**src/rtl/mgr_mem_ctrl.sv**
```systemverilog
// AHB-Lite burst manager: turns read/write burst commands into
// INCR/SINGLE AHB transfers with BUSY stalls and 2-cycle error handling.
module mgr_mem_ctrl #(
  parameter int ADDR_W = 32,
  parameter int DATA_W = 32
) (
  input  logic              clk,
  input  logic              reset,
  input  logic              cmd_valid,
  output logic              cmd_ready,
  input  logic              cmd_write,
  input  logic [ADDR_W-1:0] cmd_addr,
  input  logic [2:0]        cmd_size,
  input  logic [3:0]        cmd_len,
  input  logic [DATA_W-1:0] wr_data,
  input  logic              wr_valid,
  output logic              wr_ready,
  output logic [DATA_W-1:0] rd_data,
  output logic              rd_valid,
  output logic              done,
  output logic              err,
  output logic [ADDR_W-1:0] haddr,
  output logic [1:0]        htrans,
  output logic              hwrite,
  output logic [2:0]        hsize,
  output logic [2:0]        hburst,
  output logic [DATA_W-1:0] hwdata,
  input  logic [DATA_W-1:0] hrdata,
  input  logic              hready,
  input  logic              hresp
);

  typedef enum logic [2:0] {
    S_IDLE,
    S_CHECK,
    S_ACTIVE,
    S_DRAIN,
    S_ERROR
  } state_t;

  localparam logic [1:0] T_IDLE = 2'b00;
  localparam logic [1:0] T_BUSY = 2'b01;
  localparam logic [1:0] T_NSEQ = 2'b10;
  localparam logic [1:0] T_SEQ  = 2'b11;

  state_t state, state_n;

  logic              c_write;
  logic [ADDR_W-1:0] c_addr;
  logic [2:0]        c_size;
  logic [3:0]        c_len;
  logic [3:0]        left;
  logic              dphase;
  logic              dlast;

  logic              bad;
  logic              in_bus;
  logic              e_hit;
  logic              a_cmp;
  logic              d_cmp;
  logic              iss;
  logic              first;
  logic              bsy;
  logic              idl;
  logic [ADDR_W-1:0] nxt;
  logic [ADDR_W-1:0] iss_addr;
  logic [1:0]        iss_trans;

  assign bad = (c_size > 3'd2)
             || (c_size == 3'd1 && c_addr[0])
             || (c_size == 3'd2 && c_addr[1:0] != 2'b00);

  assign nxt    = haddr + (ADDR_W'(1) << c_size);
  assign in_bus = (state == S_ACTIVE) || (state == S_DRAIN);
  assign e_hit  = in_bus && dphase && hresp;
  assign a_cmp  = (state == S_ACTIVE) && htrans[1] && hready && !e_hit;
  assign d_cmp  = in_bus && dphase && hready && !hresp;

  assign cmd_ready = (state == S_IDLE);
  assign wr_ready  = a_cmp && c_write;

  // BUSY already holds the stalled beat's address
  assign iss_addr  = first ? c_addr :
                     (htrans == T_BUSY) ? haddr : nxt;
  assign iss_trans = (first || iss_addr[9:0] == 10'd0) ? T_NSEQ : T_SEQ;

  always_ff @(posedge clk) begin
    if (reset) state <= S_IDLE;
    else       state <= state_n;
  end

  // wr_valid sampled when a write beat's address completes also
  // decides whether the following beat may go out or must BUSY
  always_comb begin
    state_n = state;
    iss     = 1'b0;
    first   = 1'b0;
    bsy     = 1'b0;
    idl     = 1'b0;
    case (state)
      S_IDLE:  if (cmd_valid) state_n = S_CHECK;
      S_CHECK: state_n = bad ? S_IDLE : S_ACTIVE;
      S_ACTIVE: begin
        if (e_hit) begin
          idl     = 1'b1;
          state_n = hready ? S_IDLE : S_ERROR;
        end else if (hready) begin
          unique case (1'b1)
            htrans == T_IDLE: begin
              iss   = !c_write || wr_valid;
              first = !c_write || wr_valid;
            end
            htrans == T_BUSY: iss = wr_valid;
            default: begin
              if (left == 4'd0) begin
                idl     = 1'b1;
                state_n = S_DRAIN;
              end else if (c_write && !wr_valid) begin
                bsy = 1'b1;
              end else begin
                iss = 1'b1;
              end
            end
          endcase
        end
      end
      S_DRAIN: begin
        if (e_hit)               state_n = hready ? S_IDLE : S_ERROR;
        else if (d_cmp && dlast) state_n = S_IDLE;
      end
      S_ERROR: if (hready) state_n = S_IDLE;
      default: state_n = S_IDLE;
    endcase
  end

  always_ff @(posedge clk) begin
    if (reset) begin
      c_write  <= 1'b0;
      c_addr   <= '0;
      c_size   <= '0;
      c_len    <= '0;
      left     <= '0;
      dphase   <= 1'b0;
      dlast    <= 1'b0;
      haddr    <= '0;
      htrans   <= T_IDLE;
      hwrite   <= 1'b0;
      hsize    <= '0;
      hburst   <= '0;
      hwdata   <= '0;
      rd_data  <= '0;
      rd_valid <= 1'b0;
      done     <= 1'b0;
      err      <= 1'b0;
    end else begin
      rd_valid <= 1'b0;
      done     <= 1'b0;
      err      <= 1'b0;
      if (state == S_IDLE && cmd_valid) begin
        c_write <= cmd_write;
        c_addr  <= cmd_addr;
        c_size  <= cmd_size;
        c_len   <= cmd_len;
      end
      if (state == S_CHECK && bad) err <= 1'b1;
      if (iss) begin
        haddr  <= iss_addr;
        htrans <= iss_trans;
        left   <= first ? c_len : left - 4'd1;
      end
      if (iss && first) begin
        hwrite <= c_write;
        hsize  <= c_size;
        hburst <= (c_len == 4'd0) ? 3'b000 : 3'b001;
      end
      if (bsy) begin
        haddr  <= nxt;
        htrans <= T_BUSY;
      end
      if (idl) htrans <= T_IDLE;
      if (a_cmp) begin
        dphase <= 1'b1;
        dlast  <= (left == 4'd0);
        if (c_write) hwdata <= wr_data;
      end else if (e_hit || (dphase && hready)) begin
        dphase <= 1'b0;
      end
      if (d_cmp && !c_write) begin
        rd_valid <= 1'b1;
        rd_data  <= hrdata;
      end
      if (d_cmp && dlast)               done <= 1'b1;
      if (e_hit && hready)              err  <= 1'b1;
      if (state == S_ERROR && hready)   err  <= 1'b1;
    end
  end

endmodule
```
**config.mk**
```make
export PLATFORM = asap7
export DESIGN_NAME = mgr_mem_ctrl
export DESIGN_NICKNAME = d
export VERILOG_FILES = /design/src/rtl/mgr_mem_ctrl.sv
export SDC_FILE = /design/constraint.sdc
export NUM_CORES = 1
export LEC_CHECK = 0
export BUFFER_PORTS_ARGS = -buffer_cell BUFx2_ASAP7_75t_R
export CELL_PAD_IN_SITES_DETAIL_PLACEMENT = 2
export CELL_PAD_IN_SITES_GLOBAL_PLACEMENT = 2
export CORE_MARGIN = 1.2
export CORE_UTILIZATION = 34
export CORNER = TC
export CTS_CLUSTER_DIAMETER = 15
export DETAILED_ROUTE_END_ITERATION = 10
export PLACE_DENSITY_LB_ADDON = 0.1
export SETUP_SLACK_MARGIN = 15.0
export SYNTH_ARGS = -nofsm -noshare
export SYNTH_HDL_FRONTEND = slang
export SYNTH_SLANG_ARGS = --single-unit
```
**constraint.sdc**
```tcl
# times in ps, capacitances in fF
create_clock -name clk -period 520 [get_ports clk]
set_input_delay 104 -clock clk [delete_from_list [all_inputs] [get_ports clk]]
set_output_delay 104 -clock clk [all_outputs]
set_load 3 [all_outputs]
```
**asap7_excerpts/config.mk**
```make
# From asap7/config.mk (excerpt)
# A value set with ?= is a default, which the design's own settings replace.
export DONT_USE_CELLS          = *x1p*_ASAP7* *xp*_ASAP7*
export DONT_USE_CELLS          += SDF* ICG*
export MIN_ROUTING_LAYER       ?= M2
export MIN_CLK_ROUTING_LAYER   ?= M4
export MAX_ROUTING_LAYER       ?= M7
```
**asap7_excerpts/tech.lef**
```lef
# From asap7/lef/asap7_tech_1x_201209.lef (excerpt)
LAYER M2
  TYPE ROUTING ;
  DIRECTION HORIZONTAL ;
  WIDTH 0.018 ;
  PITCH 0.045 0.036 ;
END M2
LAYER M3
  TYPE ROUTING ;
  DIRECTION VERTICAL ;
  PITCH 0.036 ;
  WIDTH 0.018 ;
END M3
LAYER M4
  TYPE ROUTING ;
  DIRECTION HORIZONTAL ;
  PITCH 0.048 ;
  WIDTH 0.024 ;
END M4
LAYER M5
  TYPE ROUTING ;
  DIRECTION VERTICAL ;
  PITCH 0.048 ;
  WIDTH 0.024 ;
END M5
LAYER M6
  TYPE ROUTING ;
  DIRECTION HORIZONTAL ;
  PITCH 0.064 ;
  WIDTH 0.032 ;
END M6
LAYER M7
  TYPE ROUTING ;
  DIRECTION VERTICAL ;
  PITCH 0.064 ;
  WIDTH 0.032 ;
  TYPE ROUTING ;
  DIRECTION VERTICAL ;
END M7
# From asap7/lef/asap7sc7p5t_28_R_1x_220121a.lef (excerpt)
SITE asap7sc7p5t
  CLASS CORE ;
  SIZE 0.054 BY 0.270 ;
END asap7sc7p5t
```
**asap7_excerpts/setRC.tcl**
```tcl
# From asap7/setRC.tcl (excerpt)
# Resistance in kohm and capacitance in fF, per um of wire. Final timing uses extracted values instead.
set_layer_rc -layer M2 -resistance 4.62311E-02 -capacitance 1.84542E-01
set_layer_rc -layer M3 -resistance 3.63251E-02 -capacitance 1.53955E-01
set_layer_rc -layer M4 -resistance 2.03083E-02 -capacitance 1.89434E-01
set_layer_rc -layer M5 -resistance 1.93005E-02 -capacitance 1.71593E-01
set_layer_rc -layer M6 -resistance 1.18619E-02 -capacitance 1.76146E-01
set_layer_rc -layer M7 -resistance 1.25311E-02 -capacitance 1.47030E-01
set_wire_rc -signal -resistance 3.23151E-02 -capacitance 1.73323E-01
set_wire_rc -clock -resistance 5.13971E-02 -capacitance 1.44549E-01
```
**asap7_excerpts/cells.lib**
```liberty
/* An excerpt, not the whole library; the values are those that the flow read. It holds, for a
   selection of cell families, the type with the most total area after synthesis of the first run.
   Some cells of the worst setup path after synthesis of the first run are included. Delay tables
   are given for some arcs of that path, cut to the rows and columns near its slews and loads. Where
   several tables fit an arc's edges, the slowest sets its delay; tables that set no delay on this
   path are left out. Further tables are examples, with their first few index points only. Units and
   nominal conditions, the same in each file, are given once. Everything else is left out. */
/* asap7/lib/NLDM/asap7sc7p5t_AO_RVT_TT_nldm_211120.lib.gz */
library (asap7sc7p5t_AO_RVT_TT_nldm_211120) {
  delay_model : table_lookup;
  capacitive_load_unit (1,ff);
  leakage_power_unit : "1pW";
  time_unit : "1ps";
  voltage_unit : "1V";
  input_threshold_pct_fall : 50;
  input_threshold_pct_rise : 50;
  nom_temperature : 25;
  nom_voltage : 0.7;
  output_threshold_pct_fall : 50;
  output_threshold_pct_rise : 50;
  slew_lower_threshold_pct_fall : 10;
  slew_lower_threshold_pct_rise : 10;
  slew_upper_threshold_pct_fall : 90;
  slew_upper_threshold_pct_rise : 90;
  operating_conditions (PVT_0P7V_25C) {
    process : 1;
    temperature : 25;
    voltage : 0.7;
  }
  lu_table_template (delay_template_7x7_x1) {
    variable_1 : input_net_transition;
    variable_2 : total_output_net_capacitance;
  }
  cell (AO21x1_ASAP7_75t_R) {
    area : 0.08748;
    leakage_power () {
      value : 121.333;
    }
    pin (Y) {
      direction : output;
      function : "(A1 * A2) + (B)";
      max_capacitance : 46.08;
    }
    pin (A1) {
      direction : input;
      capacitance : 0.556025;
    }
    pin (A2) {
      direction : input;
      capacitance : 0.57002;
    }
    pin (B) {
      direction : input;
      capacitance : 0.570737;
    }
  }
  cell (AO221x1_ASAP7_75t_R) {
    area : 0.1458;
    pin (Y) {
      direction : output;
      function : "(A1 * A2) + (B1 * B2) + (C)";
      max_capacitance : 46.08;
      timing () {
        related_pin : "A2";
        timing_sense : positive_unate;
        timing_type : combinational;
        when : "(A1 * B1 * !B2 * !C)";
        cell_fall (delay_template_7x7_x1) {
          index_1 ("40, 80");
          index_2 ("0.72, 1.44");
          values ( \
            "36.8443, 40.4554", \
            "42.5604, 46.3394" \
          );
        }
      }
    }
    pin (A1) {
      direction : input;
      capacitance : 0.47191;
    }
    pin (A2) {
      direction : input;
      capacitance : 0.437606;
    }
    pin (B1) {
      direction : input;
      capacitance : 0.517836;
    }
    pin (B2) {
      direction : input;
      capacitance : 0.484954;
    }
    pin (C) {
      direction : input;
      capacitance : 0.481658;
    }
  }
}
/* asap7/lib/NLDM/asap7sc7p5t_INVBUF_RVT_TT_nldm_220122.lib.gz */
library (asap7sc7p5t_INVBUF_RVT_TT_nldm_211120) {
  lu_table_template (delay_template_7x7_x1) {
    variable_1 : input_net_transition;
    variable_2 : total_output_net_capacitance;
  }
  cell (BUFx2_ASAP7_75t_R) {
    area : 0.0729;
    pin (Y) {
      direction : output;
      function : "A";
      max_capacitance : 92.16;
      timing () {
        related_pin : "A";
        timing_sense : positive_unate;
        timing_type : combinational;
        cell_rise (delay_template_7x7_x1) {
          index_1 ("20, 40, 80");
          index_2 ("2.88, 5.76, 11.52");
          values ( \
            "25.515, 31.5351, 43.0399", \
            "31.04, 37.1229, 48.6769", \
            "38.488, 44.615, 56.2311" \
          );
        }
      }
    }
    pin (A) {
      direction : input;
      capacitance : 0.534279;
    }
  }
  cell (INVx1_ASAP7_75t_R) {
    area : 0.04374;
    pin (Y) {
      direction : output;
      function : "!A";
      max_capacitance : 46.08;
      timing () {
        related_pin : "A";
        timing_sense : negative_unate;
        timing_type : combinational;
        cell_fall (delay_template_7x7_x1) {
          index_1 ("10, 20");
          index_2 ("1.44, 2.88");
          values ( \
            "10.1596, 14.8368", \
            "13.3743, 18.4017" \
          );
        }
      }
    }
    pin (A) {
      direction : input;
      capacitance : 0.619928;
    }
  }
}
/* asap7/lib/NLDM/asap7sc7p5t_OA_RVT_TT_nldm_211120.lib.gz */
library (asap7sc7p5t_OA_RVT_TT_nldm_211120) {
  lu_table_template (delay_template_7x7_x1) {
    variable_1 : input_net_transition;
    variable_2 : total_output_net_capacitance;
  }
  power_lut_template (power_template_7x7_x1) {
    variable_1 : input_transition_time;
    variable_2 : total_output_net_capacitance;
  }
  cell (OA211x2_ASAP7_75t_R) {
    area : 0.11664;
    leakage_power () {
      value : 158.446;
    }
    pin (Y) {
      direction : output;
      function : "(A1 * B * C) + (A2 * B * C)";
      max_capacitance : 92.16;
      internal_power () {
        related_pin : "C";
        when : "(!A1 * A2 * B)";
        rise_power (power_template_7x7_x1) {
          index_1 ("5, 10");
          index_2 ("1.44, 2.88");
          values ( \
            "0.182451, 0.188444", \
            "0.18054, 0.186668" \
          );
        }
      }
    }
    pin (A1) {
      direction : input;
      capacitance : 0.488092;
    }
    pin (A2) {
      direction : input;
      capacitance : 0.516908;
    }
    pin (B) {
      direction : input;
      capacitance : 0.393812;
    }
    pin (C) {
      direction : input;
      capacitance : 0.404454;
    }
  }
  cell (OA21x2_ASAP7_75t_R) {
    area : 0.10206;
    pin (Y) {
      direction : output;
      function : "(A1 * B) + (A2 * B)";
      max_capacitance : 92.16;
      timing () {
        related_pin : "A2";
        timing_sense : positive_unate;
        timing_type : combinational;
        cell_rise (delay_template_7x7_x1) {
          index_1 ("40, 80, 160");
          index_2 ("1.44, 2.88");
          values ( \
            "30.4579, 34.2161", \
            "37.5219, 41.3087", \
            "46.9983, 50.9958" \
          );
        }
      }
    }
    pin (A1) {
      direction : input;
      capacitance : 0.554684;
    }
    pin (A2) {
      direction : input;
      capacitance : 0.584891;
    }
    pin (B) {
      direction : input;
      capacitance : 0.572654;
    }
  }
}
/* asap7/lib/NLDM/asap7sc7p5t_SEQ_RVT_TT_nldm_220123.lib */
library (asap7sc7p5t_SEQ_RVT_TT_nldm_220123) {
  power_lut_template (passive_power_template_7x1) {
    variable_1 : input_transition_time;
  }
  cell (DFFHQNx1_ASAP7_75t_R) {
    area : 0.2916;
    leakage_power () {
      value : 229.737;
    }
    pin (QN) {
      direction : output;
      function : "IQN";
      max_capacitance : 46.08;
    }
    pin (CLK) {
      direction : input;
      capacitance : 0.474736;
      internal_power () {
        when : "(!D * !QN)";
        fall_power (passive_power_template_7x1) {
          index_1 ("5, 10, 20");
          values ( \
            "0.573837, 0.570405, 0.564506" \
          );
        }
      }
    }
    pin (D) {
      direction : input;
      capacitance : 0.558822;
    }
    ff (IQN,IQNN) {
      clocked_on : "CLK";
      next_state : "!D";
    }
  }
}
/* asap7/lib/NLDM/asap7sc7p5t_SIMPLE_RVT_TT_nldm_211120.lib.gz */
library (asap7sc7p5t_SIMPLE_RVT_TT_nldm_211120) {
  lu_table_template (delay_template_7x7_x1) {
    variable_1 : input_net_transition;
    variable_2 : total_output_net_capacitance;
  }
  cell (AND4x1_ASAP7_75t_R) {
    area : 0.10206;
    pin (Y) {
      direction : output;
      function : "(A * B * C * D)";
      max_capacitance : 46.08;
      timing () {
        related_pin : "A";
        timing_sense : positive_unate;
        timing_type : combinational;
        cell_rise (delay_template_7x7_x1) {
          index_1 ("20, 40");
          index_2 ("0.72, 1.44");
          values ( \
            "30.1695, 34.3027", \
            "35.3455, 39.5415" \
          );
        }
      }
    }
    pin (A) {
      direction : input;
      capacitance : 0.59462;
    }
    pin (B) {
      direction : input;
      capacitance : 0.552521;
    }
    pin (C) {
      direction : input;
      capacitance : 0.549304;
    }
    pin (D) {
      direction : input;
      capacitance : 0.567779;
    }
  }
  cell (OR5x1_ASAP7_75t_R) {
    area : 0.11664;
    pin (Y) {
      direction : output;
      function : "(A) + (B) + (C) + (D) + (E)";
      max_capacitance : 46.08;
      timing () {
        related_pin : "C";
        timing_sense : positive_unate;
        timing_type : combinational;
        cell_fall (delay_template_7x7_x1) {
          index_1 ("20, 40");
          index_2 ("1.44, 2.88, 5.76");
          values ( \
            "50.6988, 57.9767, 69.8347", \
            "54.5835, 61.8386, 73.7033" \
          );
        }
      }
    }
    pin (A) {
      direction : input;
      capacitance : 0.516661;
    }
    pin (B) {
      direction : input;
      capacitance : 0.469667;
    }
    pin (C) {
      direction : input;
      capacitance : 0.468006;
    }
    pin (D) {
      direction : input;
      capacitance : 0.468636;
    }
    pin (E) {
      direction : input;
      capacitance : 0.505944;
    }
  }
  cell (XNOR2x1_ASAP7_75t_R) {
    area : 0.17496;
    pin (Y) {
      direction : output;
      function : "(A * B) + (!A * !B)";
      max_capacitance : 46.08;
      timing () {
        related_pin : "B";
        timing_sense : positive_unate;
        timing_type : combinational;
        when : "A";
        cell_fall (delay_template_7x7_x1) {
          index_1 ("20, 40");
          index_2 ("0.72, 1.44");
          values ( \
            "22.696, 25.1206", \
            "28.4958, 30.9651" \
          );
        }
      }
    }
    pin (A) {
      direction : input;
      capacitance : 1.51956;
    }
    pin (B) {
      direction : input;
      capacitance : 1.51635;
    }
  }
}
```
## Cells and area after synthesis of the first run, for the excerpt's cell types

Instances and area:

| library cell | number | area of all instances (um^2) |
|---|---|---|
| DFFHQNx1 | 155 | 45.198 |
| OA211x2 | 135 | 15.746 |
| AO21x1 | 80 | 6.998 |
| INVx1 | 134 | 5.861 |
| BUFx2 | 71 | 5.176 |
| OA21x2 | 27 | 2.756 |
| AO221x1 | 10 | 1.458 |
| AND4x1 | 9 | 0.919 |
| OR5x1 | 5 | 0.583 |
| XNOR2x1 | 1 | 0.175 |
| types not in the excerpt (26) | 299 | 30.851 |
| total | 926 | 115.721 |

## Cell delays on the worst setup path before layout of the first run

No wires, ideal clock.

- Kind: flip-flop to flip-flop
- Launch clock arrival: 0.0 ps

Arc by arc:

| library cell | pins | edges | input slew (ps) | fanout | load (fF) | cell delay (ps) | arrival at the output (ps) |
|---|---|---|---|---|---|---|---|
| DFFHQNx1 | CLK -> QN | rise -> rise | 0.0 | 2 | 1.50 | 50.3 | 50.3 |
| BUFx2 | A -> Y | rise -> rise | 25.3 | 10 | 5.66 | 32.8 | 83.2 |
| BUFx2 | A -> Y | rise -> rise | 28.7 | 10 | 6.55 | 35.5 | 118.7 |
| AND4x1 | A -> Y | rise -> rise | 32.5 | 1 | 0.62 | 32.8 | 151.5 |
| INVx1 | A -> Y | rise -> fall | 14.3 | 1 | 1.49 | 11.7 | 163.2 |
| FAx1 | CI -> CON | fall -> rise | 13.5 | 5 | 2.88 | 38.4 | 201.6 |
| OA21x2 | A2 -> Y | rise -> rise | 70.7 | 1 | 0.83 | 34.3 | 235.9 |
| AOI221x1 | A2 -> Y | rise -> fall | 11.4 | 4 | 2.88 | 29.9 | 265.8 |
| AO221x1 | A2 -> Y | fall -> fall | 48.9 | 2 | 1.02 | 39.6 | 305.4 |
| AO21x1 | A1 -> Y | fall -> fall | 14.6 | 6 | 4.01 | 34.8 | 340.2 |
| OR5x1 | C -> Y | fall -> fall | 30.9 | 1 | 1.52 | 53.2 | 393.4 |
| XNOR2x1 | B -> Y | fall -> fall | 22.2 | 1 | 0.48 | 22.5 | 415.9 |
| AO221x1 | B2 -> Y | fall -> fall | 13.2 | 1 | 0.39 | 28.0 | 443.9 |
| OA211x2 | B -> Y | fall -> fall | 10.0 | 1 | 0.56 | 34.4 | 478.3 |

- Arrival time: 478.3 ps
- Data required time: 513.2 ps
- Setup slack: 35.0 ps

==> summary.txt, run 1 <==
=================================================================================================
Run status                                                                           finished clean
Power per Cell Area                                                                  8880 nW/um^2
Cell count after synthesis                                                                    926
Core ar.                                                                                332 sq um
Startpoint of the worst register-to-register path                                    c_size[1]$_SDFFE_PP0P_
Headroom to the max-slew limit                                                              27.4%
Total number of vias                                                                         9305
Growth of design area from synthesis to finish                                              18.9%
Nets                                                                                         1225
Total negative setup slack                                                                   0 ps
Number of routed nets with antenna violations                                                   0
M4 WL                                                                                      254 um
Clk slew on worst S/H paths                                                                 18 ps
Share of cells above drive strength 1                                                       47.1%
Netlist area before placement                                                           116 sq um
Initial core utilization                                                                    34.8%
Multi-input gate area in the final layout                                              59.4 sq um
Routability cong.                                                                           0.531
Total number of H-tree levels                                                                   4
Final worst path period need                                                               487 ps
Register-to-Register Setup Slack                                                            33 ps
Pleak                                                                                      138 nW
Number of hold-slack violations in the final timing report                                      0
Root cell of the clock tree                                                                 BUFx4
Length of routed M3 wiring                                                                1460 um
Routed Wire Length                                                                        3270 um
Number of buffers and inverters on the critical path                                            1
Start point of the critical path                                                     c_size[1]$_SDFFE_PP0P_
Category of the worst setup path launch point                                                flop
Sequential cell area                                                                   45.2 sq um
Vias in the first global route                                                               9131
Hold crit path type                                                                  input port to flop
Area post-placement                                                                     132 sq um
Highest ir drop seen on vdd                                                               2.52 mV
Clock tree from TritonCTS                                                                    done
Slew at the pin with the worst max-slew slack                                              232 ps
Worst path slowest cell                                                                  DFFHQNx2
Drt first-iter violations                                                                     199
Number of distinct library cell variants in the gate-level netlist after synthesis             36
Wl on M2                                                                                  1310 um
Launch instance of the worst min-delay path                                            hrdata[21]
Post-route cell area                                                                    138 sq um
CP arrival                                                                                 565 ps
Setup violators final                                                                           0
Routed via count divided by cell count                                                       7.38
Class of the most critical setup path                                                flop to flop
Remaining design rule violation count                                                           0
Fill cell total of the finished layout                                                       2121
Number of diodes added for antenna fixing                                                       0
Fmax                                                                                     2050 MHz
CP Depth                                                                                       11
Worst EP required                                                                          599 ps
Largest net degree at the start of global routing                                              84
DR WL/cell                                                                                2.59 um
Source-to-sink clock delay at the later pin of the worst-skew pair                          88 ps
CP dominant cell by count                                                                 AO221x1
First-pass GRT wire length                                                                4960 um
Most frequent standard cell in the layout excluding fill and tap cells                      BUFx2
Maximum fanout along the worst path                                                             7
Worst Setup End Kind                                                                         flop
Horizontal extent of the die                                                              20.8 um
Total power                                                                               1.22 mW
Number of port buffers                                                                        217
Number of warnings issued by yosys                                                              1
Worst-case clock buffer depth                                                                   2
Area of the die                                                                         435 sq um
Hold Path Depth                                                                                 2
Die Height                                                                                20.8 um
Total routing usage reported by global routing                                              9.06%
Standard-cell row count                                                                        67
RSZ-0062 raised after global routing                                                           no
Cells traversed along the worst timing path                                          INVx1, OR3x1, FAx1, OA21x2, AOI221x1, AO221x1, AO21x1, OR5x1, XNOR2x1, AO221x1, OA211x2
TritonCTS Buffers                                                                              17
Detailed Routing Iterations Pass 1                                                              4
Largest stage delay on the critical path                                                    72 ps
Number of violations of the max-capacitance limit                                               0
Portion of the post-synthesis area used by sequential elements                              39.1%
Mean instance size in the synthesized netlist                                         0.125 sq um
Global route overflow                                                                           0
Post-synthesis register bit count                                                             155
Pins Over Slew Limit                                                                            0
Reg2reg path depth                                                                             11
HPWL after DPL                                                                            2350 um
Cell family with the largest share of critical-path delay                            compound AO/OA/AOI/OAI gates
Commonest cells after routing, fill and taps aside                                   221 x BUFx2, 154 x DFFHQNx1, 135 x OA211x2
Final clock skew                                                                          6.82 ps
Number of sinks driven by the clock tree                                                      155
Number of I/O pins                                                                            220
Final worst path period share                                                               93.6%
=================================================================================================
==> per-layer routing <==
| layer | vias to the layer above | global-route usage, % |
|---|---|---|
| M6 | 0 | 0 |
| M2 | 5068 | 19.8 |
| M4 | 197 | 3.53 |
| M3 | 451 | 17.1 |
| M7 | - | 0 |
| M5 | 2 | 4.18 |
| M1 | 3587 | - |
==> cells in the mapped netlist <==
master / count / area share [%]
AND2x2: 23 / 1.7
AND3x1: 17 / 1.3
AND4x1: 9 / 0.79
AND5x1: 5 / 0.50
AO211x2: 1 / 0.20
AO21x1: 80 / 6.0
AO221x1: 10 / 1.3
AO22x1: 2 / 0.23
AO31x2: 1 / 0.20
AO32x1: 4 / 0.40
AOI211x1: 6 / 0.91
AOI21x1: 13 / 1.3
AOI221x1: 4 / 0.71
BUFx2: 71 / 4.5
DFFHQNx1: 155 / 39
FAx1: 1 / 0.18
INVx1: 134 / 5.1
MAJx2: 1 / 0.11
NAND2x1: 66 / 5.0
NAND3x1: 2 / 0.28
NOR2x1: 9 / 0.68
NOR3x1: 3 / 0.42
OA211x2: 135 / 14
OA21x2: 27 / 2.4
OA22x2: 4 / 0.50
OA31x2: 2 / 0.38
OAI21x1: 18 / 1.8
OAI22x1: 6 / 0.76
OR2x2: 54 / 4.1
OR3x1: 36 / 2.7
OR4x1: 10 / 0.88
OR4x2: 1 / 0.10
OR5x1: 5 / 0.50
TIELOx1: 1 / 0.038
XNOR2x1: 1 / 0.15
XNOR2x2: 9 / 1.2
==> path summary, 6_finish.rpt <==
kind	end
worst min register to register	hburst[0]$_SDFFE_PP0P_
worst max register to register	haddr[26]$_SDFFE_PP0P_
worst min-delay path	rd_data[21]$_SDFFE_PP0P_
worst max-delay path	haddr[26]$_SDFFE_PP0P_
==> timing repair <==
item | in CTS | in global routing
endpoints found under the setup margin | 0 | 1
hold buffers | 0 | 0
setup buffers | 0 | 0
gates resized for setup | 0 | 1
==> area by class of cell <==
type	count	area share [%]
tap	134	2.84
multi-input combinational	565	43.2
inverter	134	4.28
clock inverter	3	0.180
clock buffer	28	3.61
sequential	155	32.9
timing repair buffer	239	13.0
tie	2	0.0636
==> report_power, final <==
part           internal, mW  switching (mW)
Combinational         0.183           0.217
Clock                 0.193           0.139
Sequential            0.439          0.0488
Total                 0.816           0.405
==> flip-flops by register name, summed over array words and instances, names as in the netlist <==
name and cells:
haddr 32, dlast 1, hwdata 32, htrans 2, done 1, c_len 4, c_write 1, hburst 1
hwrite 1, rd_valid 1, c_size 3, left 4, dphase 1, rd_data 32, c_addr 32, err 1
state 3, hsize 3
==> worst reg2reg max path, stage by stage (launching register included) <==
cell and delay, ps:
DFFHQNx2 72, INVx1 18, OR3x1 37, FAx1 47, OA21x2 36, AOI221x1 34, AO221x1 44, AO21x1 45
OR5x1 59, XNOR2x1 23, AO221x1 28, OA211x2 35
==> stage by stage <==
stage	hold slack (ps)	utilization, %	setup WS [ps]	instances
after global placement	60.6	39.9	41.9	1229
after detailed placement	61.1	39.9	36.7	1229
after global routing	39.5	41.4	19.6	1260
after floorplan	56.7	-	35.0	927
after CTS	43.7	41.4	30.6	1260
final	47.4	41.4	33.2	1260
==> kinds of logic (layout without fill, tap and decap cells) <==
family          Yosys count  count (layout)  share of synthesized area [%]
other cells               1               2                         0.0378
compound gates          313             313                           30.7
flops                   155             155                           39.1
buf+inv                 205             404                           9.54
simple gates            240             240                           19.0
xor+xnor                 10              10                           1.40
fa+ha+maj                 2               2                          0.290
Power figures use the tool's default switching activity.
==> run 2, diff against run 1 <==
--- a/config.mk
+++ b/config.mk
@@ -14,7 +14,9 @@
 export CTS_CLUSTER_DIAMETER = 15
 export DETAILED_ROUTE_END_ITERATION = 10
 export PLACE_DENSITY_LB_ADDON = 0.1
+export RECOVER_POWER = 25
 export SETUP_SLACK_MARGIN = 15.0
+export SLEW_MARGIN = 0
 export SYNTH_ARGS = -nofsm -noshare
 export SYNTH_HDL_FRONTEND = slang
 export SYNTH_SLANG_ARGS = --single-unit
==> run 2 against run 1 <==
Net effect: first-iteration DRC count unchanged; flip-flop and latch count unchanged; die area unchanged; global-route usage unchanged; critical path type unchanged.
==> summary.txt, run 2 (synthesis results as in run 1) <==
=====================================================================================
Total number of vias                                                             9307   was 9305
Standard-cell row count                                                            67   unchanged
GR Layer Usage M3                                                               17.1%   unchanged
Drt first-iter violations                                                         199   unchanged
Highest ir drop seen on vdd                                                   2.52 mV   about the same
Fmax                                                                         2050 MHz   unchanged
M4 WL                                                                          254 um   unchanged
Root cell of the clock tree                                                     BUFx4   unchanged
Number of port buffers                                                            217   unchanged
Source-to-sink clock delay at the later pin of the worst-skew pair              88 ps   about the same
Number of buffers and inverters on the critical path                                1   unchanged
Clock tree from TritonCTS                                                        done   unchanged
Share of cells above drive strength 1                                           47.1%   unchanged
Number of I/O pins                                                                220   unchanged
First-pass GRT wire length                                                    4960 um   unchanged
Number of diodes added for antenna fixing                                           0   unchanged
Cell family with the largest share of critical-path delay                compound AO/OA/AOI/OAI gates   unchanged
Clk slew on worst S/H paths                                                     18 ps   about the same
Worst path slowest cell                                                      DFFHQNx2   unchanged
Wl on M2                                                                      1310 um   unchanged
Detailed Routing Iterations Pass 1                                                  4   unchanged
Hold crit path type                                                      input port to flop   unchanged
Nets                                                                             1225   unchanged
Total number of H-tree levels                                                       4   unchanged
Vias in the first global route                                                   9131   unchanged
Multi-input gate area in the final layout                                  59.4 sq um   unchanged
Horizontal extent of the die                                                  20.8 um   unchanged
Commonest cells after routing, fill and taps aside                       224 x BUFx2, 154 x DFFHQNx1, 135 x OA211x2   was 221 x BUFx2, 154 x DFFHQNx1, 135 x OA211x2
Slew at the pin with the worst max-slew slack                                  232 ps   about the same
Largest net degree at the start of global routing                                  84   unchanged
Class of the most critical setup path                                    flop to flop   unchanged
Area of the die                                                             435 sq um   unchanged
Power per Cell Area                                                      8880 nW/um^2   about the same
Maximum fanout along the worst path                                                 7   unchanged
Worst Setup End Kind                                                             flop   unchanged
Sequential cell area                                                       45.2 sq um   unchanged
Number of routed nets with antenna violations                                       0   unchanged
Run status                                                               finished clean   unchanged
Global routing's busiest layer                                                     M2   unchanged
Core ar.                                                                    332 sq um   unchanged
Final core occ                                                                  41.4%   about the same
Number of violations of the max-capacitance limit                                   0   unchanged
Cells traversed along the worst timing path                              INVx1, OR3x1, FAx1, OA21x2, AOI221x1, AO221x1, AO21x1, OR5x1, XNOR2x1, AO221x1, OA211x2   unchanged
Number of sinks driven by the clock tree                                          155   unchanged
Total negative setup slack                                                       0 ps   unchanged
Routing usage on M4                                                             3.53%   unchanged
Routed via count divided by cell count                                           7.39   was 7.38
Remaining design rule violation count                                               0   unchanged
Final clock skew                                                              7.01 ps   was 6.82 ps
Final worst path period need                                                   487 ps   about the same
Number of buffers inserted for hold repair after clock tree synthesis               0   unchanged
Number of resized instances in the post-cts repair step                             0   unchanged
CP arrival                                                                     565 ps   about the same
Setup violators final                                                               0   unchanged
Largest stage delay on the critical path                                        72 ps   about the same
Total routing usage reported by global routing                                  9.06%   unchanged
Worst EP required                                                              599 ps   about the same
Register-to-Register Setup Slack                                                33 ps   about the same
Routed Wire Length                                                            3270 um   unchanged
RSZ-0062 raised after global routing                                               no   unchanged
Number of post-CTS setup repair buffers                                             0   unchanged
Number of hold-slack violations in the final timing report                          0   unchanged
DR WL/cell                                                                    2.59 um   unchanged
Pleak                                                                          138 nW   about the same
Initial core utilization                                                        34.8%   unchanged
Pins Over Slew Limit                                                                0   unchanged
HPWL after DPL                                                                2350 um   unchanged
Length of routed M3 wiring                                                    1460 um   unchanged
Global routing M2 resource utilization                                          19.8%   unchanged
Most frequent standard cell in the layout excluding fill and tap cells          BUFx2   unchanged
Die Height                                                                    20.8 um   unchanged
Worst-case clock buffer depth                                                       2   unchanged
Growth of design area from synthesis to finish                                  18.9%   about the same
Routability cong.                                                               0.531   unchanged
CP dominant cell by count                                                     AO221x1   unchanged
Fill cell total of the finished layout                                           2124   was 2121
Final worst path period share                                                   93.6%   about the same
Global route overflow                                                               0   unchanged
Category of the worst setup path launch point                                    flop   unchanged
Headroom to the max-slew limit                                                  27.4%   about the same
TritonCTS Buffers                                                                  17   unchanged
=====================================================================================
-- run 2: area by class of cell --
cell class | count | area share, %
Clock buffer | 28 | 3.61
Clock inverter | 3 | 0.180
Inverter | 134 | 4.28
Multi-Input combinational cell | 565 | 43.2
Sequential cell | 155 | 32.9
Tap cell | 134 | 2.84
Tie cell | 2 | 0.0636
Timing Repair Buffer | 239 | 13.0
-- run 2: where the power goes --
group | leakage, nW | internal (mW) | switching [mW] | total [mW]
clock | 7.46 | 0.193 | 0.139 | 0.333
sequential | 34.3 | 0.439 | 0.0488 | 0.488
combinational | 96.0 | 0.183 | 0.217 | 0.400
-- run 2: worst reg2reg max path, delay by kind of cell, from the launching register on --
kind,cells,stage delay (ps)
compound gates,6,223
xor+xnor,1,23
fa+ha+maj,1,47
buf+inv,1,18
flops,1,72
simple gates,2,96
-- run 2: metal layers --
layer / share of wire (%) / vias to the layer above
M3: 45 / 451
M5: 7.4 / 2
M4: 7.8 / 197
M6: 0 / 0
M7: 0 / -
M1: - / 3587
M2: 40 / 5070
-- run 2: worst paths after layout --
path                                             start                        to  cells after the start
worst max-delay path            c_size[1]$_SDFFE_PP0P_    haddr[26]$_SDFFE_PP0P_                     11
worst min-delay path                        hrdata[21]  rd_data[21]$_SDFFE_PP0P_                      2
worst max register to register  c_size[1]$_SDFFE_PP0P_    haddr[26]$_SDFFE_PP0P_                     11
worst min register to register  hburst[0]$_SDFFE_PP0P_    hburst[0]$_SDFFE_PP0P_                      1
-- run 2: through the flow --
step           total power [mW]  instance area, sq um  setup WS (ps)  hold WS, ps  instances
6_report                   1.22                   138           33.2         47.1       1260
5_1_grt                    1.26                   138           19.6         39.5       1260
4_1_cts                    1.23                   138           30.6         43.7       1260
3_5_place_dp              0.902                   132           36.7         61.1       1229
3_3_place_gp              0.901                   132           41.9         60.6       1229
2_1_floorplan             0.823                   116           35.0         56.7        927
==> run 3, diff against run 2 <==
--- a/config.mk
+++ b/config.mk
@@ -9,7 +9,7 @@
 export CELL_PAD_IN_SITES_DETAIL_PLACEMENT = 2
 export CELL_PAD_IN_SITES_GLOBAL_PLACEMENT = 2
 export CORE_MARGIN = 1.2
-export CORE_UTILIZATION = 34
+export CORE_UTILIZATION = 31
 export CORNER = TC
 export CTS_CLUSTER_DIAMETER = 15
 export DETAILED_ROUTE_END_ITERATION = 10
==> constraint.sdc (replaced) <==
# times in ps, capacitances in fF
create_clock -name clk -period 440 [get_ports clk]
set_input_delay 88 -clock clk [delete_from_list [all_inputs] [get_ports clk]]
set_output_delay 88 -clock clk [all_outputs]
set_load 3 [all_outputs]
==> run 3 against run 2 <==
Net effect: die area rose by 8.5%; critical endpoint unchanged; register-to-register slack worse by 23 ps; fmax grew 13%; sequential power increased by 18%; worst setup slack worse by 23 ps; utilization decreased by 3.3 points.
==> summary.txt, run 3 (synthesis results as in run 1) <==
=====================================================================================
Run status                                                               finished clean   unchanged
Number of sinks driven by the clock tree                                          155   unchanged
Clock tree from TritonCTS                                                        done   unchanged
Standard-cell row count                                                            71   was 67
Vias in the first global route                                                   8939   was 9131
Worst EP required                                                              518 ps   was 599 ps
Uppermost metal layer occupied by signal nets                                      M6
Routed via count divided by cell count                                           7.27   was 7.39
Nets                                                                             1249   was 1225
Power per Cell Area                                                      10700 nW/um^2   was 8880 nW/um^2
Setup violators final                                                               0   unchanged
Total number of vias                                                             9403   was 9307
Final worst path period need                                                   430 ps   was 487 ps
Total routing usage reported by global routing                                  8.70%   was 9.06%
Number of I/O pins                                                                220   unchanged
CP dominant cell by count                                                     AO221x1   unchanged
Number of diodes added for antenna fixing                                           0   unchanged
First-pass GRT wire length                                                    5120 um   was 4960 um
Cells traversed along the worst timing path                              INVx1, AND4x1, INVx2, FAx1, OA21x2, AOI221x1, AO221x1, AO21x2, OR5x1, XNOR2x1, AO221x1, OA211x2   was INVx1, OR3x1, FAx1, OA21x2, AOI221x1, AO221x1, AO21x1, OR5x1, XNOR2x1, AO221x1, OA211x2
Number of port buffers                                                            217   unchanged
Launch instance of the worst min-delay path                                cmd_len[2]   was hrdata[21]
Number of routed nets with antenna violations                                       0   unchanged
Worst-case clock buffer depth                                                       2   unchanged
M4 WL                                                                          268 um   was 254 um
Detailed Routing Iterations Pass 1                                                  3   was 4
Post-route cell area                                                        141 sq um   was 138 sq um
Source-to-sink clock delay at the later pin of the worst-skew pair              88 ps   about the same
Clk slew on worst S/H paths                                                     18 ps   about the same
CP arrival                                                                     508 ps   was 565 ps
Area of the die                                                             472 sq um   was 435 sq um
Total number of H-tree levels                                                       4   unchanged
Commonest cells after routing, fill and taps aside                       223 x BUFx2, 155 x DFFHQNx1, 135 x OA211x2   was 224 x BUFx2, 154 x DFFHQNx1, 135 x OA211x2
Maximum fanout along the worst path                                                 4   was 7
Length of routed M3 wiring                                                    1540 um   was 1460 um
Number of buffers inserted for hold repair after clock tree synthesis               0   unchanged
Worst Setup End Kind                                                             flop   unchanged
Worst path slowest cell                                                      DFFHQNx1   was DFFHQNx2
Number of violations of the max-capacitance limit                                   0   unchanged
Startpoint of the worst register-to-register path                        haddr[0]$_SDFFE_PP0P_   was c_size[1]$_SDFFE_PP0P_
Share of cells above drive strength 1                                           48.7%   was 47.1%
Final clock skew                                                              6.46 ps   was 7.01 ps
Final worst path period share                                                   97.7%   was 93.6%
HPWL after DPL                                                                2490 um   was 2350 um
Growth of design area from synthesis to finish                                  21.8%   was 18.9%
Core ar.                                                                    370 sq um   was 332 sq um
RSZ-0062 raised after global routing                                              yes   was no
Number of buffers and inverters on the critical path                                2   was 1
Pins Over Slew Limit                                                                0   unchanged
Category of the worst setup path launch point                                    flop   unchanged
Drt first-iter violations                                                         139   was 199
Cell family with the largest share of critical-path delay                compound AO/OA/AOI/OAI gates   unchanged
Routability cong.                                                               0.538   was 0.531
Hold crit path type                                                      input port to flop   unchanged
Most frequent standard cell in the layout excluding fill and tap cells          BUFx2   unchanged
Headroom to the max-slew limit                                                  48.6%   was 27.4%
Slew at the pin with the worst max-slew slack                                  164 ps   was 232 ps
Horizontal extent of the die                                                  21.7 um   was 20.8 um
Final core occ                                                                  38.2%   was 41.4%
Root cell of the clock tree                                                     BUFx4   unchanged
TritonCTS Buffers                                                                  17   unchanged
Highest ir drop seen on vdd                                                   2.80 mV   was 2.52 mV
DR WL/cell                                                                    2.66 um   was 2.59 um
Wl on M2                                                                      1430 um   was 1310 um
Fmax                                                                         2330 MHz   was 2050 MHz
Number of hold-slack violations in the final timing report                          0   unchanged
Largest stage delay on the critical path                                        54 ps   was 72 ps
Routed Wire Length                                                            3440 um   was 3270 um
Area post-placement                                                         134 sq um   was 132 sq um
Class of the most critical setup path                                    flop to flop   unchanged
Global route overflow                                                               0   unchanged
Total power                                                                   1.51 mW   was 1.22 mW
Die Height                                                                    21.7 um   was 20.8 um
Pleak                                                                          144 nW   was 138 nW
Remaining design rule violation count                                               0   unchanged
Initial core utilization                                                        31.3%   was 34.8%
Largest net degree at the start of global routing                                  67   was 84
Start point of the critical path                                         haddr[0]$_SDFFE_PP0P_   was c_size[1]$_SDFFE_PP0P_
=====================================================================================
run 3: cell count changes in the layout (fill, tap and decap cells not counted), sizes merged:
cell  previous run  this run
BUF            267       289
INV            137       140
run 3: final timing paths:
check                            to  slack (ps)  cells after the start
max          haddr[26]$_SDFFE_PP0P_          10                     12
min           c_len[2]$_SDFFE_PP0P_          31                      2
max reg2reg  haddr[26]$_SDFFE_PP0P_          10                     12
min reg2reg  hburst[0]$_SDFFE_PP0P_          60                      1
run 3: repair_timing:
item                                    4_1_cts  5_1_grt
cloned                                        0        0
resized for setup                             7        6
endpoints found under the setup margin        3       13
pin swaps                                     8        7
setup buffers                                 4        3
run 3: per-layer routing:
| metal | vias up | global-route usage [%] |
|---|---|---|
| M5 | 8 | 3.95 |
| M1 | 3638 | - |
| M2 | 5138 | 19.3 |
| M6 | 0 | 0 |
| M7 | - | 0 |
| M4 | 184 | 3.47 |
| M3 | 435 | 16.1 |
run 3: layout make-up:
| cell class | instances | area (sq um) |
|---|---|---|
| clock inverters | 6 | 0.467 |
| clock buffers | 26 | 5.47 |
| repair buffers | 263 | 20.1 |
| tie cells | 2 | 0.0875 |
| multi-input cells | 565 | 59.6 |
| inverters | 134 | 5.96 |
| flip-flops and latches | 155 | 45.2 |
| well taps | 142 | 4.14 |
| fillers | 2272 | 229 |
run 3: power by group:
group          internal [mW]  leakage, nW  total, mW  switching [mW]
clock network          0.264         8.71      0.436           0.172
logic                  0.230          101      0.495           0.265
registers              0.519         34.3      0.574          0.0554
total                   1.01          144       1.51           0.492
run 3: worst reg2reg max path: stages, from the launching register on:
cell,delay [ps]
DFFHQNx1,54
INVx1,17
AND4x1,35
INVx2,11
FAx1,39
OA21x2,36
AOI221x1,26
AO221x1,41
AO21x2,32
OR5x1,45
XNOR2x1,23
AO221x1,28
OA211x2,35
run 3: through the flow:
step | std cells | setup slack (ps) | hold slack (ps) | setup TNS (ps)
final | 1293 | 10.1 | 30.6 | 0
after global routing | 1293 | -0.279 | 22.1 | -0.279
after CTS | 1291 | 10.1 | 26.0 | 0
after detailed placement | 1255 | 8.02 | 59.2 | 0
after global placement | 1255 | 15.1 | 58.9 | 0
after floorplan | 927 | -26.8 | 56.7 | -44.3
